## config.mk

```make
export PLATFORM = ihp-sg13g2
export DESIGN_NAME = hazard_scoreboard
export DESIGN_NICKNAME = d
export VERILOG_FILES = /design/src/rtl/hazard_scoreboard.sv
export SDC_FILE = /design/constraint.sdc
export NUM_CORES = 1
export LEC_CHECK = 0
export BUFFER_PORTS_ARGS = -buffer_cell sg13g2_buf_2
export CORE_ASPECT_RATIO = 1.2
export CORE_UTILIZATION = 60
export DETAILED_ROUTE_END_ITERATION = 16
export GPL_TIMING_DRIVEN = 0
export PLACE_DENSITY = 0.83
export SYNTH_ARGS = -nofsm -noshare
export SYNTH_HDL_FRONTEND = slang
export SYNTH_SLANG_ARGS = --single-unit
```

## constraint.sdc

```tcl
create_clock -name clk -period 4.29 [get_ports clk]
set_input_delay 0.6435 -clock clk [delete_from_list [all_inputs] [get_ports clk]]
set_output_delay 0.6435 -clock clk [all_outputs]
set_load 0.02 [all_outputs]
```

## src/rtl/hazard_scoreboard.sv

```systemverilog
// Hazard unit for the 5-stage Zeptron pipeline: EX-stage operand forwarding,
// load-use and MDU scoreboard stalls, branch-flush arbitration and a
// saturating stall-cycle counter. Tracks a single outstanding MDU operation.
module hazard_scoreboard #(
    parameter int unsigned NUM_REGS    = 32,
    parameter int unsigned RA_W        = $clog2(NUM_REGS),
    parameter int unsigned STALL_CNT_W = 16
) (
    input  logic                   clk,
    input  logic                   rst,
    // ID stage
    input  logic                   d_valid,
    input  logic [RA_W-1:0]        d_rs1,
    input  logic [RA_W-1:0]        d_rs2,
    input  logic [RA_W-1:0]        d_rd,
    input  logic                   d_uses_rs1,
    input  logic                   d_uses_rs2,
    input  logic                   d_reg_we,
    input  logic                   d_is_mdu,
    // EX stage
    input  logic [RA_W-1:0]        e_rs1,
    input  logic [RA_W-1:0]        e_rs2,
    input  logic [RA_W-1:0]        e_rd,
    input  logic                   e_reg_we,
    input  logic                   e_is_load,
    input  logic                   e_b_taken,
    // DM / WB stages
    input  logic [RA_W-1:0]        m_rd,
    input  logic                   m_reg_we,
    input  logic [RA_W-1:0]        w_rd,
    input  logic                   w_reg_we,
    // MDU completion
    input  logic                   mdu_done,
    // Outputs
    output logic [1:0]             forward_rrd1,
    output logic [1:0]             forward_rrd2,
    output logic                   stall_f,
    output logic                   stall_if_id,
    output logic                   flush_if_id,
    output logic                   flush_id_ex,
    output logic                   mdu_busy,
    output logic [RA_W-1:0]        mdu_rd,
    output logic [STALL_CNT_W-1:0] stall_cycles
);

    localparam logic [1:0] FwdRf  = 2'b00;
    localparam logic [1:0] FwdDm  = 2'b01;
    localparam logic [1:0] FwdWb  = 2'b10;
    localparam logic [1:0] FwdMdu = 2'b11;

    localparam logic [STALL_CNT_W-1:0] CntOne = STALL_CNT_W'(1);

    logic [NUM_REGS-1:0]    pending_q, pending_d;
    logic                   mdu_busy_q, mdu_busy_d;
    logic [RA_W-1:0]        mdu_rd_q, mdu_rd_d;
    logic [STALL_CNT_W-1:0] stall_cnt_q, stall_cnt_d;

    logic                   done_clr;
    logic [NUM_REGS-1:0]    pending_eff;
    logic                   hit1, hit2;
    logic                   load_use, sb_raw, sb_waw, mdu_struct;
    logic                   stall;
    logic                   issue;

    // Youngest producer wins: DM before WB before the MDU result port.
    function automatic logic [1:0] fwd_sel(
        input logic [RA_W-1:0] src,
        input logic [RA_W-1:0] m_rd_a,
        input logic            m_we_a,
        input logic [RA_W-1:0] w_rd_a,
        input logic            w_we_a,
        input logic            done_a,
        input logic [RA_W-1:0] mdu_rd_a
    );
        logic [1:0] sel;
        sel = FwdRf;
        if (src == '0) begin
            sel = FwdRf;
        end else if (m_we_a && (m_rd_a == src)) begin
            sel = FwdDm;
        end else if (w_we_a && (w_rd_a == src)) begin
            sel = FwdWb;
        end else if (done_a && (mdu_rd_a == src)) begin
            sel = FwdMdu;
        end
        return sel;
    endfunction

    // Operand forwarding selects for the EX stage.
    always_comb begin
        forward_rrd1 = fwd_sel(e_rs1, m_rd, m_reg_we, w_rd, w_reg_we, mdu_done, mdu_rd_q);
        forward_rrd2 = fwd_sel(e_rs2, m_rd, m_reg_we, w_rd, w_reg_we, mdu_done, mdu_rd_q);
    end

    // Hazard detection; a completing MDU op no longer blocks its destination.
    always_comb begin
        done_clr    = mdu_done && mdu_busy_q;
        pending_eff = pending_q;
        if (done_clr) begin
            pending_eff[mdu_rd_q] = 1'b0;
        end
        hit1       = d_uses_rs1 && (d_rs1 != '0);
        hit2       = d_uses_rs2 && (d_rs2 != '0);
        load_use   = e_is_load && e_reg_we && (e_rd != '0) &&
                     ((hit1 && (d_rs1 == e_rd)) || (hit2 && (d_rs2 == e_rd)));
        sb_raw     = (hit1 && pending_eff[d_rs1]) || (hit2 && pending_eff[d_rs2]);
        sb_waw     = d_reg_we && (d_rd != '0) && pending_eff[d_rd];
        mdu_struct = d_is_mdu && mdu_busy_q && !mdu_done;
        // A taken branch makes the ID instruction wrong-path, so it never stalls.
        stall      = d_valid && (load_use || sb_raw || sb_waw || mdu_struct) && !e_b_taken;
        issue      = d_valid && d_is_mdu && !stall && !e_b_taken;
    end

    // Pipeline control outputs.
    always_comb begin
        stall_f      = stall;
        stall_if_id  = stall;
        flush_if_id  = e_b_taken;
        flush_id_ex  = e_b_taken || stall;
        mdu_busy     = mdu_busy_q;
        mdu_rd       = mdu_rd_q;
        stall_cycles = stall_cnt_q;
    end

    // Scoreboard next state: completion clears first, a same-cycle issue then sets.
    always_comb begin
        pending_d  = pending_q;
        mdu_busy_d = mdu_busy_q;
        mdu_rd_d   = mdu_rd_q;
        if (done_clr) begin
            pending_d[mdu_rd_q] = 1'b0;
            mdu_busy_d          = 1'b0;
        end
        if (issue) begin
            mdu_busy_d = 1'b1;
            mdu_rd_d   = d_rd;
            if (d_reg_we && (d_rd != '0)) begin
                pending_d[d_rd] = 1'b1;
            end
        end
    end

    // Saturating stall-cycle counter next state.
    always_comb begin
        stall_cnt_d = stall_cnt_q;
        if (stall && (stall_cnt_q != '1)) begin
            stall_cnt_d = stall_cnt_q + CntOne;
        end
    end

    // State registers with synchronous reset.
    always_ff @(posedge clk) begin
        if (rst) begin
            pending_q   <= '0;
            mdu_busy_q  <= 1'b0;
            mdu_rd_q    <= '0;
            stall_cnt_q <= '0;
        end else begin
            pending_q   <= pending_d;
            mdu_busy_q  <= mdu_busy_d;
            mdu_rd_q    <= mdu_rd_d;
            stall_cnt_q <= stall_cnt_d;
        end
    end

endmodule

```

---- Yosys cells after proc, flatten, opt, wreduce, memory -nomap -nowiden ----
Cells that the tools add are included.
W data, S select, Z words.
storage, ports and cells
  register bits after elaboration ......... 54
  bits of input ports ..................... 53
  output and inout bits ................... 30
  logic and storage cells ................. 90
operators by class
  add/subtract/negate cells ............... 1
  magnitude comparators ................... 6
  eq/ne operators ......................... 9
  multiplexer cells ....................... 23
  bitwise logic cells ..................... 3
  reduce and logical (&&, ||, !) cells .... 44
operator list
  operator                 number
  $mux W32                 3
  $eq A5 B5 Y1             8
  $and A32 B32 Y32         1
  $not A32 Y32             1
  $or A32 B32 Y32          1
  $logic_and A1 B1 Y1      28
  $lt A5 B6 Y1 const B     4
  $reduce_bool A5 Y1       4
  $add A16 B1 Y16 const B  1
  $mux W2                  8
  $ne A16 B16 Y1 const B   1
  $bmux W1 S5              3
  $demux W1 S5             2
  $ge A5 B1 Y1 const B     2
  $logic_not A5 Y1         2
  $mux W1                  7
  $logic_or A1 B1 Y1       6
  $logic_not A1 Y1         3
  $reduce_bool A2 Y1       1

---- Depth between registers and ports, before layout ----
Gate-level depths: netlist of the first run.
  depth in word-level cells ............... 20
  depth in mapped cells ................... 15
  depth with buffers taken out ............ 10

---- Worst setup path after synthesis of the first run ----
OpenSTA, ideal clock, no wires.
  path kind ............................... input to output
  start point ............................. in mdu_done
  end point ............................... out stall_if_id
  arrival time ............................ 2363 ps
  data required time ...................... 3647 ps
  slack ................................... 1283 ps
  cell stages on the path ................. 14
  buffers on the path ..................... 5
  cells stage by stage .................... buf_16 -> and3_1 -> buf_8 -> nand4_1 -> and2_1 -> mux4_1 -> a221oi_1 -> a21oi_1 -> a221oi_1 -> a21o_1 -> buf_4 -> buf_8 -> inv_1 -> buf_1
between the ends
  word-level cells in the longest chain between the ends .. 11
  elaborated cells on any way between the ends .. 19
  classes of those cells .................. mux: 7; reduce/logical: 12
RTL lines
  element                                line  source
  start: declaration                     33    input logic mdu_done,
  $logic_and A1 B1 Y1                    97    done_clr = mdu_done && mdu_busy_q;
  $mux W32                               99    if (done_clr) begin
  $bmux W1 S5                            106   sb_raw = (hit1 && pending_eff[d_rs1]) || (hit2 && pending_eff[d_rs2]);
  $mux W1 (implied by the code)          106
  $logic_and A1 B1 Y1                    106
  $logic_or A1 B1 Y1                     106
  $logic_or A1 B1 Y1 (2 in series)       110   stall = d_valid && (load_use || sb_raw || sb_waw || mdu_struct) && !e_b_taken;
  $logic_or A1 B1 Y1 (*)                 110
  $logic_and A1 B1 Y1 (*) (2 in series)  110
  end: declaration                       38    output logic stall_if_id,
Every way passes the cells marked *; elsewhere a longest branch is shown, timed or not. The select of a mux whose other input is x is not followed.

---- Worst setup path after layout of the first run ----
Ends and elaborated chain as after synthesis.

==> results.md, run 1 <==
- Most used DFF post-synth: dfrbpq_1
- Routability congestion estimate from global placement: 0.573
- CTS tree: built
- Final worst path period share: 96.2%
- Hold buffers post-CTS: 0
- Count of cell types in the netlist: 36
- Fin Setup TNS: 0 ps
- Top Ports: 83
- Post-CTS sizing: 0
- Reg2Reg Launch Point: mdu_rd[0]
- Fraction of layout cells with a size suffix above 1: 13.2%
- Global route overflow: 0
- Worst slew pin tran: 405 ps
- Worst hold start: pending_q[2]
- CP Capture Type: output port
- Remaining DRCs: 0
- CP Data Arrival Time: 3480 ps
- Slew Limit Fails: 0
- Vias in the first global route: 5,648
- Cells on worst reg2reg path: 15
- TAP cells: 0
- Layout fillers: 764
- R2R setup slack: 800 ps
- Clock root buffer: buf_4
- Final setup vio count: 0
- Die Ht: 170 um
- Max VDD drop: 2.53 mV
- RSZ-0062 raised after global routing: false
- Pins over their fanout limit: 0
- Clock-pin slew on the worst setup and hold paths: 50 ps
- Hold Path Class: flop to flop
- Post-layout min period: 4130 ps
- Initial antenna violation count: 0
- Routed wl Metal4: 4260 um
- Final WL: 25,800 um
- First-pass GRT wire length: 39,200 um
- # port buffers: 73
- Site Rows: 35
- Worst-case clock skew: 8.37 ps
- Worst setup path startpoint: mdu_done
- Pwr per Cell Area: 99.4 nW/um^2
- Full die area: 25,000 sq um
- Chip width: 147 um
- Post-placement setup slack: 323 ps
- Later-pin clock latency in the skew report: 240 ps
- Avg Inst Size Synth: 13.6 sq um
- Type of the worst setup path: input port to output port
- Final Hold Viols: 0
- Largest net degree at the start of global routing: 9
- Yosys warning total: 1
- Leakage: 308 nW
- Power, Total: 1.05 mW
- Crit path required time: 3650 ps
- Area Growth Syn to Fin: 16.5%
- Setup crit end: stall_if_id
- 1st-iter DRT viols: 689
- Fin nets: 903
- All-Layer GR Usage: 14.0%
- TritonCTS buffer count: 9
- Sequential fraction of the synthesis area: 29.1%
- HPWL after DPL: 21,200 um
- # Post-CTS Setup Buffers: 0
- Post-route ant nets: 0
- Area taken by multi-input logic gates: 5520 sq um
- Peak Freq: 242 MHz
- Final core utilization: 71.6%
- Max_slew headroom: 83.8%
- Initial core utilization: 61.4%
- Routed wire length on Metal3: 10,200 um
- Outcome: finished, final reports clean
- Critical path fanouts, max: 8
- Maxcap violations: 0
- Register area: 2650 sq um
- Htree depth: 3
- Final hold slack: 337 ps
- Via density: 6.91
- Ant. Diodes: 0
- Crit path launch type: input port
- WL per Instance: 30.3 um
- # clock sinks: 54
- Max Root-Sink Buffers: 2
- Post-Synthesis Cell Area: 9090 sq um
- Wl on Metal2: 11,200 um
- Cell count after synthesis: 670
- #FFs+latches synth: 54
- Core ar.: 14,800 sq um
- Vias: 5,874
- Reg-to-reg endpoint: pending_q[28]
- Pre-antenna DRT Iters: 5
- Setup WS post-layout: 164 ps
## worst max-delay path, cell delays in order
cell and delay (ps):
buf_16 50, buf_1 160, nand4_1 400, o21ai_1 400, mux2_1 190, nor2_1 80
a221oi_1 100, nand4_1 220, a221oi_1 400, a21o_1 200, buf_4 110, buf_8 80
buf_1 140, inv_1 110, buf_1 90, buf_2 90
## power breakdown
group          internal, mW  switching [mW]
Sequential            0.681         0.00171
Clock                0.0789           0.112
Combinational        0.0705           0.108
## kinds of logic after synthesis
family,Yosys count,share of synthesized area [%]
AO/OA/AOI/OAI,115,13.3
XOR/XNOR,40,6.39
buffers and inverters,89,10.1
flip-flops,54,29.1
multiplexers,18,4.47
other,1,0.0798
AND/OR/NAND/NOR,353,36.6
## cell usage in the layout, fill, tap and decap left out, types with 8 or more instances in the layout
master    count
a21oi_1      47
a221oi_1     21
a22oi_1      12
and2_1       26
and3_1       11
buf_1        76
buf_2        81
buf_4        13
buf_8         8
dfrbpq_1     54
inv_1        33
mux2_1       14
nand2_1      52
nand2b_1     20
nand3_1      42
nand3b_1     11
nand4_1      53
nor2_1       50
nor2b_1      27
nor3_1       17
nor4_1       13
o21ai_1      28
or3_1         9
tiehi        54
xor2_1       34
## state kept, by name (all words and copies together), names as in the netlist
| register | flops |
|---|---|
| mdu_rd | 5 |
| stall_cycles | 16 |
| mdu_busy | 1 |
| pending_q | 32 |
## worst min-delay path by stage
stage,end,slack (ps),cells past startpoint
after floorplan,pending_q[1],290,2
after global placement,pending_q[1],310,2
after detailed placement,pending_q[2],320,2
after CTS,pending_q[2],340,2
after global routing,pending_q[2],370,2
final,pending_q[2],340,2
## cell usage after synthesis (8+ instances only)
master / number / area, sq um
dfrbpq_1: 54 / 2650
nand4_1: 53 / 577
nand2_1: 52 / 377
nor2_1: 50 / 363
a21oi_1: 47 / 426
nand3_1: 42 / 381
xor2_1: 34 / 494
buf_1: 33 / 240
inv_1: 31 / 169
o21ai_1: 28 / 254
nor2b_1: 27 / 245
and2_1: 26 / 236
a221oi_1: 21 / 305
nand2b_1: 20 / 181
nor3_1: 17 / 154
mux2_1: 14 / 254
nor4_1: 13 / 142
a22oi_1: 12 / 130
and3_1: 11 / 140
nand3b_1: 11 / 140
or3_1: 9 / 114
buf_2: 8 / 72.6
buf_8: 8 / 189
## per-stage QoR
| stage | cells | cell area [sq um] |
|---|---|---|
| CTS | 850 | 10600 |
| global placement | 796 | 10100 |
| global route | 850 | 10600 |
| finish | 850 | 10600 |
| floorplan | 723 | 9470 |
| detailed placement | 839 | 10400 |
## layout make-up
class,count,share of cell area (%)
inverter,32,1.66
multi-input combinational,526,52.1
buffer,57,6.99
clock buffer,9,1.23
timing repair buffer,116,9.20
tie,54,3.70
clock inverter,2,0.103
sequential,54,25.0
## metal layers
layer / track usage [%] / up-vias / share of wire [%]
Metal1: - / 2737 / -
Metal2: 35.4 / 2605 / 43
Metal3: 19.3 / 510 / 39
Metal4: 3.66 / 22 / 17
Metal5: 0 / - / 0.57
No activity file was read; power rests on OpenSTA's default activity.
==> run 2: changes to the inputs <==
--- a/config.mk
+++ b/config.mk
@@ -10,7 +10,7 @@
 export CORE_UTILIZATION = 60
 export DETAILED_ROUTE_END_ITERATION = 16
 export GPL_TIMING_DRIVEN = 0
-export PLACE_DENSITY = 0.83
+export PLACE_DENSITY_LB_ADDON = 0.08
 export SYNTH_ARGS = -nofsm -noshare
 export SYNTH_HDL_FRONTEND = slang
 export SYNTH_SLANG_ARGS = --single-unit
==> run 2 against run 1 <==
  * Maximum frequency fell by 0.48%
  * Non-clock buffer count stayed put
  * Sequential power hardly changed
  * Wire length down 0.96%
  * First-iteration DRC count fell by 18%
  * Hold slack improved by 2.2 ps
  * Sequential share of layout area is the same
  * Core utilization unchanged
  * Final area unchanged
  * Power up 0.37%
==> results.md, run 2 (same netlist as run 1, synthesis figures left out) <==
- Layout fillers: 761 (-0.39%)
- # port buffers: 73 (unchanged)
- Post-placement setup slack: 282 ps (-41.5 ps)
- Htree depth: 3 (unchanged)
- Die Ht: 170 um (unchanged)
- Largest net degree at the start of global routing: 9 (unchanged)
- Max VDD drop: 2.03 mV (-20%)
- Post-route ant nets: 0 (unchanged)
- Final Hold Viols: 0 (unchanged)
- Post-route insts no fill: 850 (unchanged)
- Leakage: 311 nW (+1.0%)
- WL per Instance: 30.0 um (-0.96%)
- Pre-antenna DRT Iters: 5 (unchanged)
- Placement Cell Area: 10,400 sq um (unchanged)
- Largest register FFs: 32 (unchanged)
- Outcome: finished, final reports clean
- Final setup vio count: 0 (unchanged)
- Commonest non-fill, non-tap cell in the layout: buf_2
- Type of the worst setup path: input port to output port
- Pwr per Cell Area: 99.8 nW/um^2 (+0.37%)
- # Post-CTS Setup Buffers: 0 (unchanged)
- Initial antenna violation count: 0 (unchanged)
- Slew Limit Fails: 0 (unchanged)
- Crit path launch type: input port
- Fraction of layout cells with a size suffix above 1: 13.2% (unchanged)
- Pins over their fanout limit: 0 (unchanged)
- Hold buffers post-CTS: 0 (unchanged)
- RSZ-0062 raised after global routing: false
- # clock sinks: 54 (unchanged)
- Site Rows: 35 (unchanged)
- Post-CTS sizing: 0 (unchanged)
- Crit path required time: 3650 ps (about the same)
- Final WL: 25,500 um (-0.96%)
- Metal4 usage: 4.05% (+0.39 points)
- 1st-iter DRT viols: 567 (-18%)
- Initial core utilization: 61.4% (unchanged)
- GRT busiest layer: Metal2
- Placed insts: 839 (unchanged)
- Final hold slack: 339 ps (+2.23 ps)
- Clock root buffer: buf_4
- Fin Setup TNS: 0 ps (unchanged)
- Via density: 7.02 (+1.6%)
- Peak Freq: 241 MHz (-0.48%)
- Top Ports: 83 (unchanged)
- Maxcap violations: 0 (unchanged)
- CTS tree: built
- TAP cells: 0 (unchanged)
- Fin area: 10,600 sq um (unchanged)
- Post-layout min period: 4150 ps (+19.9 ps)
- Ant. Diodes: 0 (unchanged)
- Chip width: 147 um (unchanged)
- Max_slew headroom: 83.6% (-0.20 points)
- TritonCTS buffer count: 9 (unchanged)
- Biggest register: pending_q
- Final core utilization: 71.6% (unchanged)
- Global route overflow: 0 (unchanged)
- Final worst path period share: 96.6% (+0.46 points)
- Later-pin clock latency in the skew report: 240 ps (about the same)
- Worst-case clock skew: 6.64 ps (-1.73 ps)
- Hold Path Class: flop to flop
- CP Capture Type: output port
- Remaining DRCs: 0 (unchanged)
- Power, Total: 1.06 mW (+0.37%)
- Critical path fanouts, max: 8 (unchanged)
- Max Root-Sink Buffers: 2 (unchanged)
- Core ar.: 14,800 sq um (unchanged)
- Vias: 5,969 (+1.6%)
- Worst slew pin tran: 410 ps (+4.97 ps)
- CP Data Arrival Time: 3500 ps (+20 ps)
- First-pass GRT wire length: 39,200 um (about the same)
- Metal2 Use GR: 34.7% (-0.65 points)
- Area Growth Syn to Fin: 16.5% (unchanged)
- Fin nets: 903 (unchanged)
- Setup WS post-layout: 145 ps (-19.9 ps)
- Full die area: 25,000 sq um (unchanged)
- Commonest non-fill, non-tap cells in the layout: 81 x buf_2, 76 x buf_1, 54 x dfrbpq_1, 54 x tiehi, 53 x nand4_1
- All-Layer GR Usage: 13.9% (-0.056 points)
- HPWL after DPL: 21,100 um (-0.65%)
- Global-route Metal3 utilization: 19.3% (-0.056 points)
- Clock-pin slew on the worst setup and hold paths: 50 ps (about the same)
- Routability congestion estimate from global placement: 0.592 (+3.3%)
- Vias in the first global route: 5,718 (+1.2%)
run 2: cell counts in the layout (fill, tap and decap cells not counted):
No cell type changed its count.
run 2: final timing paths:
path / end / slack [ps] / cells past startpoint / start
worst min register to register: pending_q[10] / 340 / 2 / pending_q[10]
worst min-delay path: pending_q[10] / 340 / 2 / pending_q[10]
worst max register to register: pending_q[20] / 860 / 16 / mdu_rd[3]
worst max-delay path: stall_if_id / 140 / 19 / mdu_done
run 2: where the power goes:
| part | switching [mW] | internal (mW) |
|---|---|---|
| Sequential | 0.00165 | 0.681 |
| Clock | 0.116 | 0.0790 |
| Combinational | 0.108 | 0.0705 |
| Total | 0.226 | 0.830 |
run 2: layout make-up:
cell class / instances / area [sq um] / area share [%]
Multi-Input combinational cell: 526 / 5520 / 52.1
Clock buffer: 9 / 131 / 1.23
Sequential cell: 54 / 2650 / 25.0
Inverter: 32 / 176 / 1.66
Clock inverter: 2 / 10.9 / 0.103
Tie cell: 54 / 392 / 3.70
Timing Repair Buffer: 116 / 974 / 9.20
Buffer: 57 / 740 / 6.99
run 2: critical path, cell delays in order:
cell and delay (ps):
buf_16 50, buf_1 150, nand3b_1 110, buf_2 130, buf_4 100, buf_1 140, or3_1 210, a22oi_1 110
a21oi_1 90, a221oi_1 260, nand4_1 250, a221oi_1 420, a21o_1 210, buf_4 120, buf_8 80, buf_1 160
inv_1 100, buf_1 80, buf_2 90
run 2: per-layer routing:
metal,vias up,wire [um]
Metal1,2745,-
Metal2,2701,11100
Metal3,493,10200
Metal4,30,4090
Metal5,-,185
==> run 3: changes to the inputs <==
--- a/config.mk
+++ b/config.mk
@@ -5,6 +5,7 @@
 export SDC_FILE = /design/constraint.sdc
 export NUM_CORES = 1
 export LEC_CHECK = 0
+export ABC_AREA = 1
 export BUFFER_PORTS_ARGS = -buffer_cell sg13g2_buf_2
 export CORE_ASPECT_RATIO = 1.2
 export CORE_UTILIZATION = 60
==> run 3 against run 2 <==
  * Clock-buffer cell count stayed put
  * First-iteration DRC count fell by 15%
  * Clock skew increased by 3.7 ps
  * Critical endpoint is now pending_q[30]
  * Via count shrank 13%
==> results.md, run 3 <==
- Setup WS post-layout: 1060 ps (+919 ps)
- Routability congestion estimate from global placement: 0.561 (-5.1%)
- HPWL after DPL: 17,100 um (-19%)
- Htree depth: 3 (unchanged)
- Maxcap violations: 0 (unchanged)
- Clock-pin slew on the worst setup and hold paths: 50 ps (about the same)
- Fin Setup TNS: 0 ps (unchanged)
- Crit path required time: 4410 ps (+760 ps)
- # Post-CTS Setup Buffers: 0 (unchanged)
- Site Rows: 33 (-5.7%)
- Pre-antenna DRT Iters: 5 (unchanged)
- Largest net degree at the start of global routing: 9 (unchanged)
- CP Capture Type: flop
- Slowest-stage cell, CP: buf_1
- Post-placement setup slack: 851 ps (+569 ps)
- Peak Freq: 310 MHz (+28%)
- Top Ports: 83 (unchanged)
- Later-pin clock latency in the skew report: 240 ps (about the same)
- Cell count after synthesis: 690 (+3.0%)
- Post-route insts no fill: 847 (-0.35%)
- # port buffers: 74 (+1.4%)
- Count of cell types in the netlist: 30 (-17%)
- Worst slew pin tran: 398 ps (-12.1 ps)
- Area Growth Syn to Fin: 16.3%
- Core ar.: 13,200 sq um (-11%)
- RSZ-0062 raised after global routing: false
- Commonest non-fill, non-tap cells in the layout: 152 x nand2_1, 104 x nor2_1, 78 x buf_2
- Crit path launch type: input port
- Post-layout min period: 3230 ps (-919 ps)
- WL per Instance: 24.3 um (-19%)
- Hold buffers post-CTS: 0 (unchanged)
- # clock sinks: 54 (unchanged)
- Via density: 6.10 (-13%)
- Top post-synthesis cells by area: dfrbpq_1 32%, nand2_1 13%, nor2_1 9.2%, a21oi_1 7.5%, nand3_1 6.9%
- Die Ht: 163 um (-4.0%)
- Crit path top cell by count: nand2_1
- #FFs+latches synth: 54 (unchanged)
- Max_slew headroom: 84.1% (+0.48 points)
- TritonCTS buffer count: 9 (unchanged)
- All-Layer GR Usage: 12.6% (-1.3 points)
- Biggest register: pending_q
- Post-CTS sizing: 0 (unchanged)
- Global route overflow: 0 (unchanged)
- TAP cells: 0 (unchanged)
- Outcome: finished, final reports clean
- Final WL: 20,600 um (-19%)
- Worst-case clock skew: 10.4 ps (+3.72 ps)
- Area leader, netlist: dfrbpq_1
- Synth top cells by count: 152 x nand2_1, 104 x nor2_1, 68 x a21oi_1, 62 x nand3_1, 57 x inv_1
- Post-route ant nets: 0 (unchanged)
- Yosys warning total: 1 (unchanged)
- Fin nets: 900 (-0.33%)
- Share of the synthesized area in the top cell type: 32.3% (+3.2 points)
- Largest stage delay, worst path: 220 ps (-200 ps)
- Post-Synthesis Cell Area: 8200 sq um (-9.8%)
- Layout fillers: 709 (-6.8%)
- First-pass GRT wire length: 32,900 um (-16%)
- 1st-iter DRT viols: 481 (-15%)
- Max VDD drop: 2.13 mV (+4.8%)
- Hold Path Class: flop to flop
- Type of the worst setup path: input port to flop
- Commonest non-fill, non-tap cell in the layout: nand2_1
- Final worst path period share: 75.2% (-21 points)
- Avg Inst Size Synth: 11.9 sq um (-12%)
- Critical path fanouts, max: 8 (unchanged)
- Chip width: 142 um (-3.8%)
- Placed insts: 836 (-0.36%)
- Pins over their fanout limit: 0 (unchanged)
- Vias in the first global route: 4,923 (-14%)
- CP Data Arrival Time: 3350 ps (-150 ps)
- Delay-heaviest family, CP: simple AND/OR/NAND/NOR gates
- Clock root buffer: buf_4
- Power, Total: 1.01 mW (-4.2%)
- Ant. Diodes: 0 (unchanged)
- Final setup vio count: 0 (unchanged)
- Slew Limit Fails: 0 (unchanged)
- Most used DFF post-synth: dfrbpq_1
- Max Root-Sink Buffers: 2 (unchanged)
- Remaining DRCs: 0 (unchanged)
- Crit path buffers/inverters: 8 (-3)
- Initial core utilization: 62.0% (+0.54 points)
- Initial antenna violation count: 0 (unchanged)
- Sequential fraction of the synthesis area: 32.3% (+3.2 points)
- CTS tree: built
- Leakage: 264 nW (-15%)
- Pwr per Cell Area: 106 nW/um^2 (+6.3%)
- Full die area: 23,100 sq um (-7.7%)
- Vias: 5,165 (-13%)
- Final Hold Viols: 0 (unchanged)
- Most common cell in the synthesized netlist: nand2_1
- Largest register FFs: 32 (unchanged)
- Fraction of layout cells with a size suffix above 1: 17.2% (+4.1 points)
[run 3: layout make-up]
type                       instances  area [sq um]  share of cell area, %
tie                               54           392                   4.11
multi-input combinational        544          4840                   50.8
clock buffer                       9           131                   1.37
inverter                          63           361                   3.79
buffer                            28           343                   3.60
timing repair buffer              93           809                   8.49
sequential                        54          2650                   27.7
clock inverter                     2          10.9                  0.114
[run 3: logic make-up after synthesis]
group	count (synthesis)	share of synthesized area, %
and+or+nand+nor	421	43.0
AOI/OAI and AO/OA	94	10.9
DFF	54	32.3
xor gates and xnor gates	29	5.13
buffers and inverters	91	8.58
other	1	0.0885
[run 3: through the flow]
| step | cell area, sq um | utilization [%] | hold WS (ps) |
|---|---|---|---|
| floorplan | 8590 | - | 269 |
| global placement | 9260 | 70.0 | 285 |
| detailed placement | 9390 | 71.0 | 289 |
| CTS | 9540 | 72.1 | 303 |
| global route | 9540 | 72.1 | 321 |
| finish | 9540 | 72.1 | 302 |
[run 3: worst min-delay path, delay by kind of cell, from the launching register on]
kind             cells  cell delay [ps]
AND/OR/NAND/NOR      1               30
flip-flops           1              190
AO/OA/AOI/OAI        1               50
[run 3: per-layer routing]
metal | GRT usage, % | wire length, um | vias up
Metal3 | 17.6 | 8350 | 327
Metal4 | 1.12 | 1930 | 11
Metal5 | 0 | 54 | -
Metal2 | 33.8 | 10300 | 2300
Metal1 | - | - | 2527
[run 3: path summary, 6_finish.rpt]
kind	start	to	slack, ps	cells after the start
worst max-delay path	mdu_done	pending_q[30]	1060	26
worst min-delay path	stall_cycles[4]	stall_cycles[4]	300	2
worst max register to register	mdu_rd[1]	pending_q[30]	1270	26
worst min register to register	stall_cycles[4]	stall_cycles[4]	300	2
[run 3: power breakdown]
group	switching [mW]	internal, mW
Sequential	0.00149	0.682
Combinational	0.0897	0.0502
Clock	0.109	0.0789
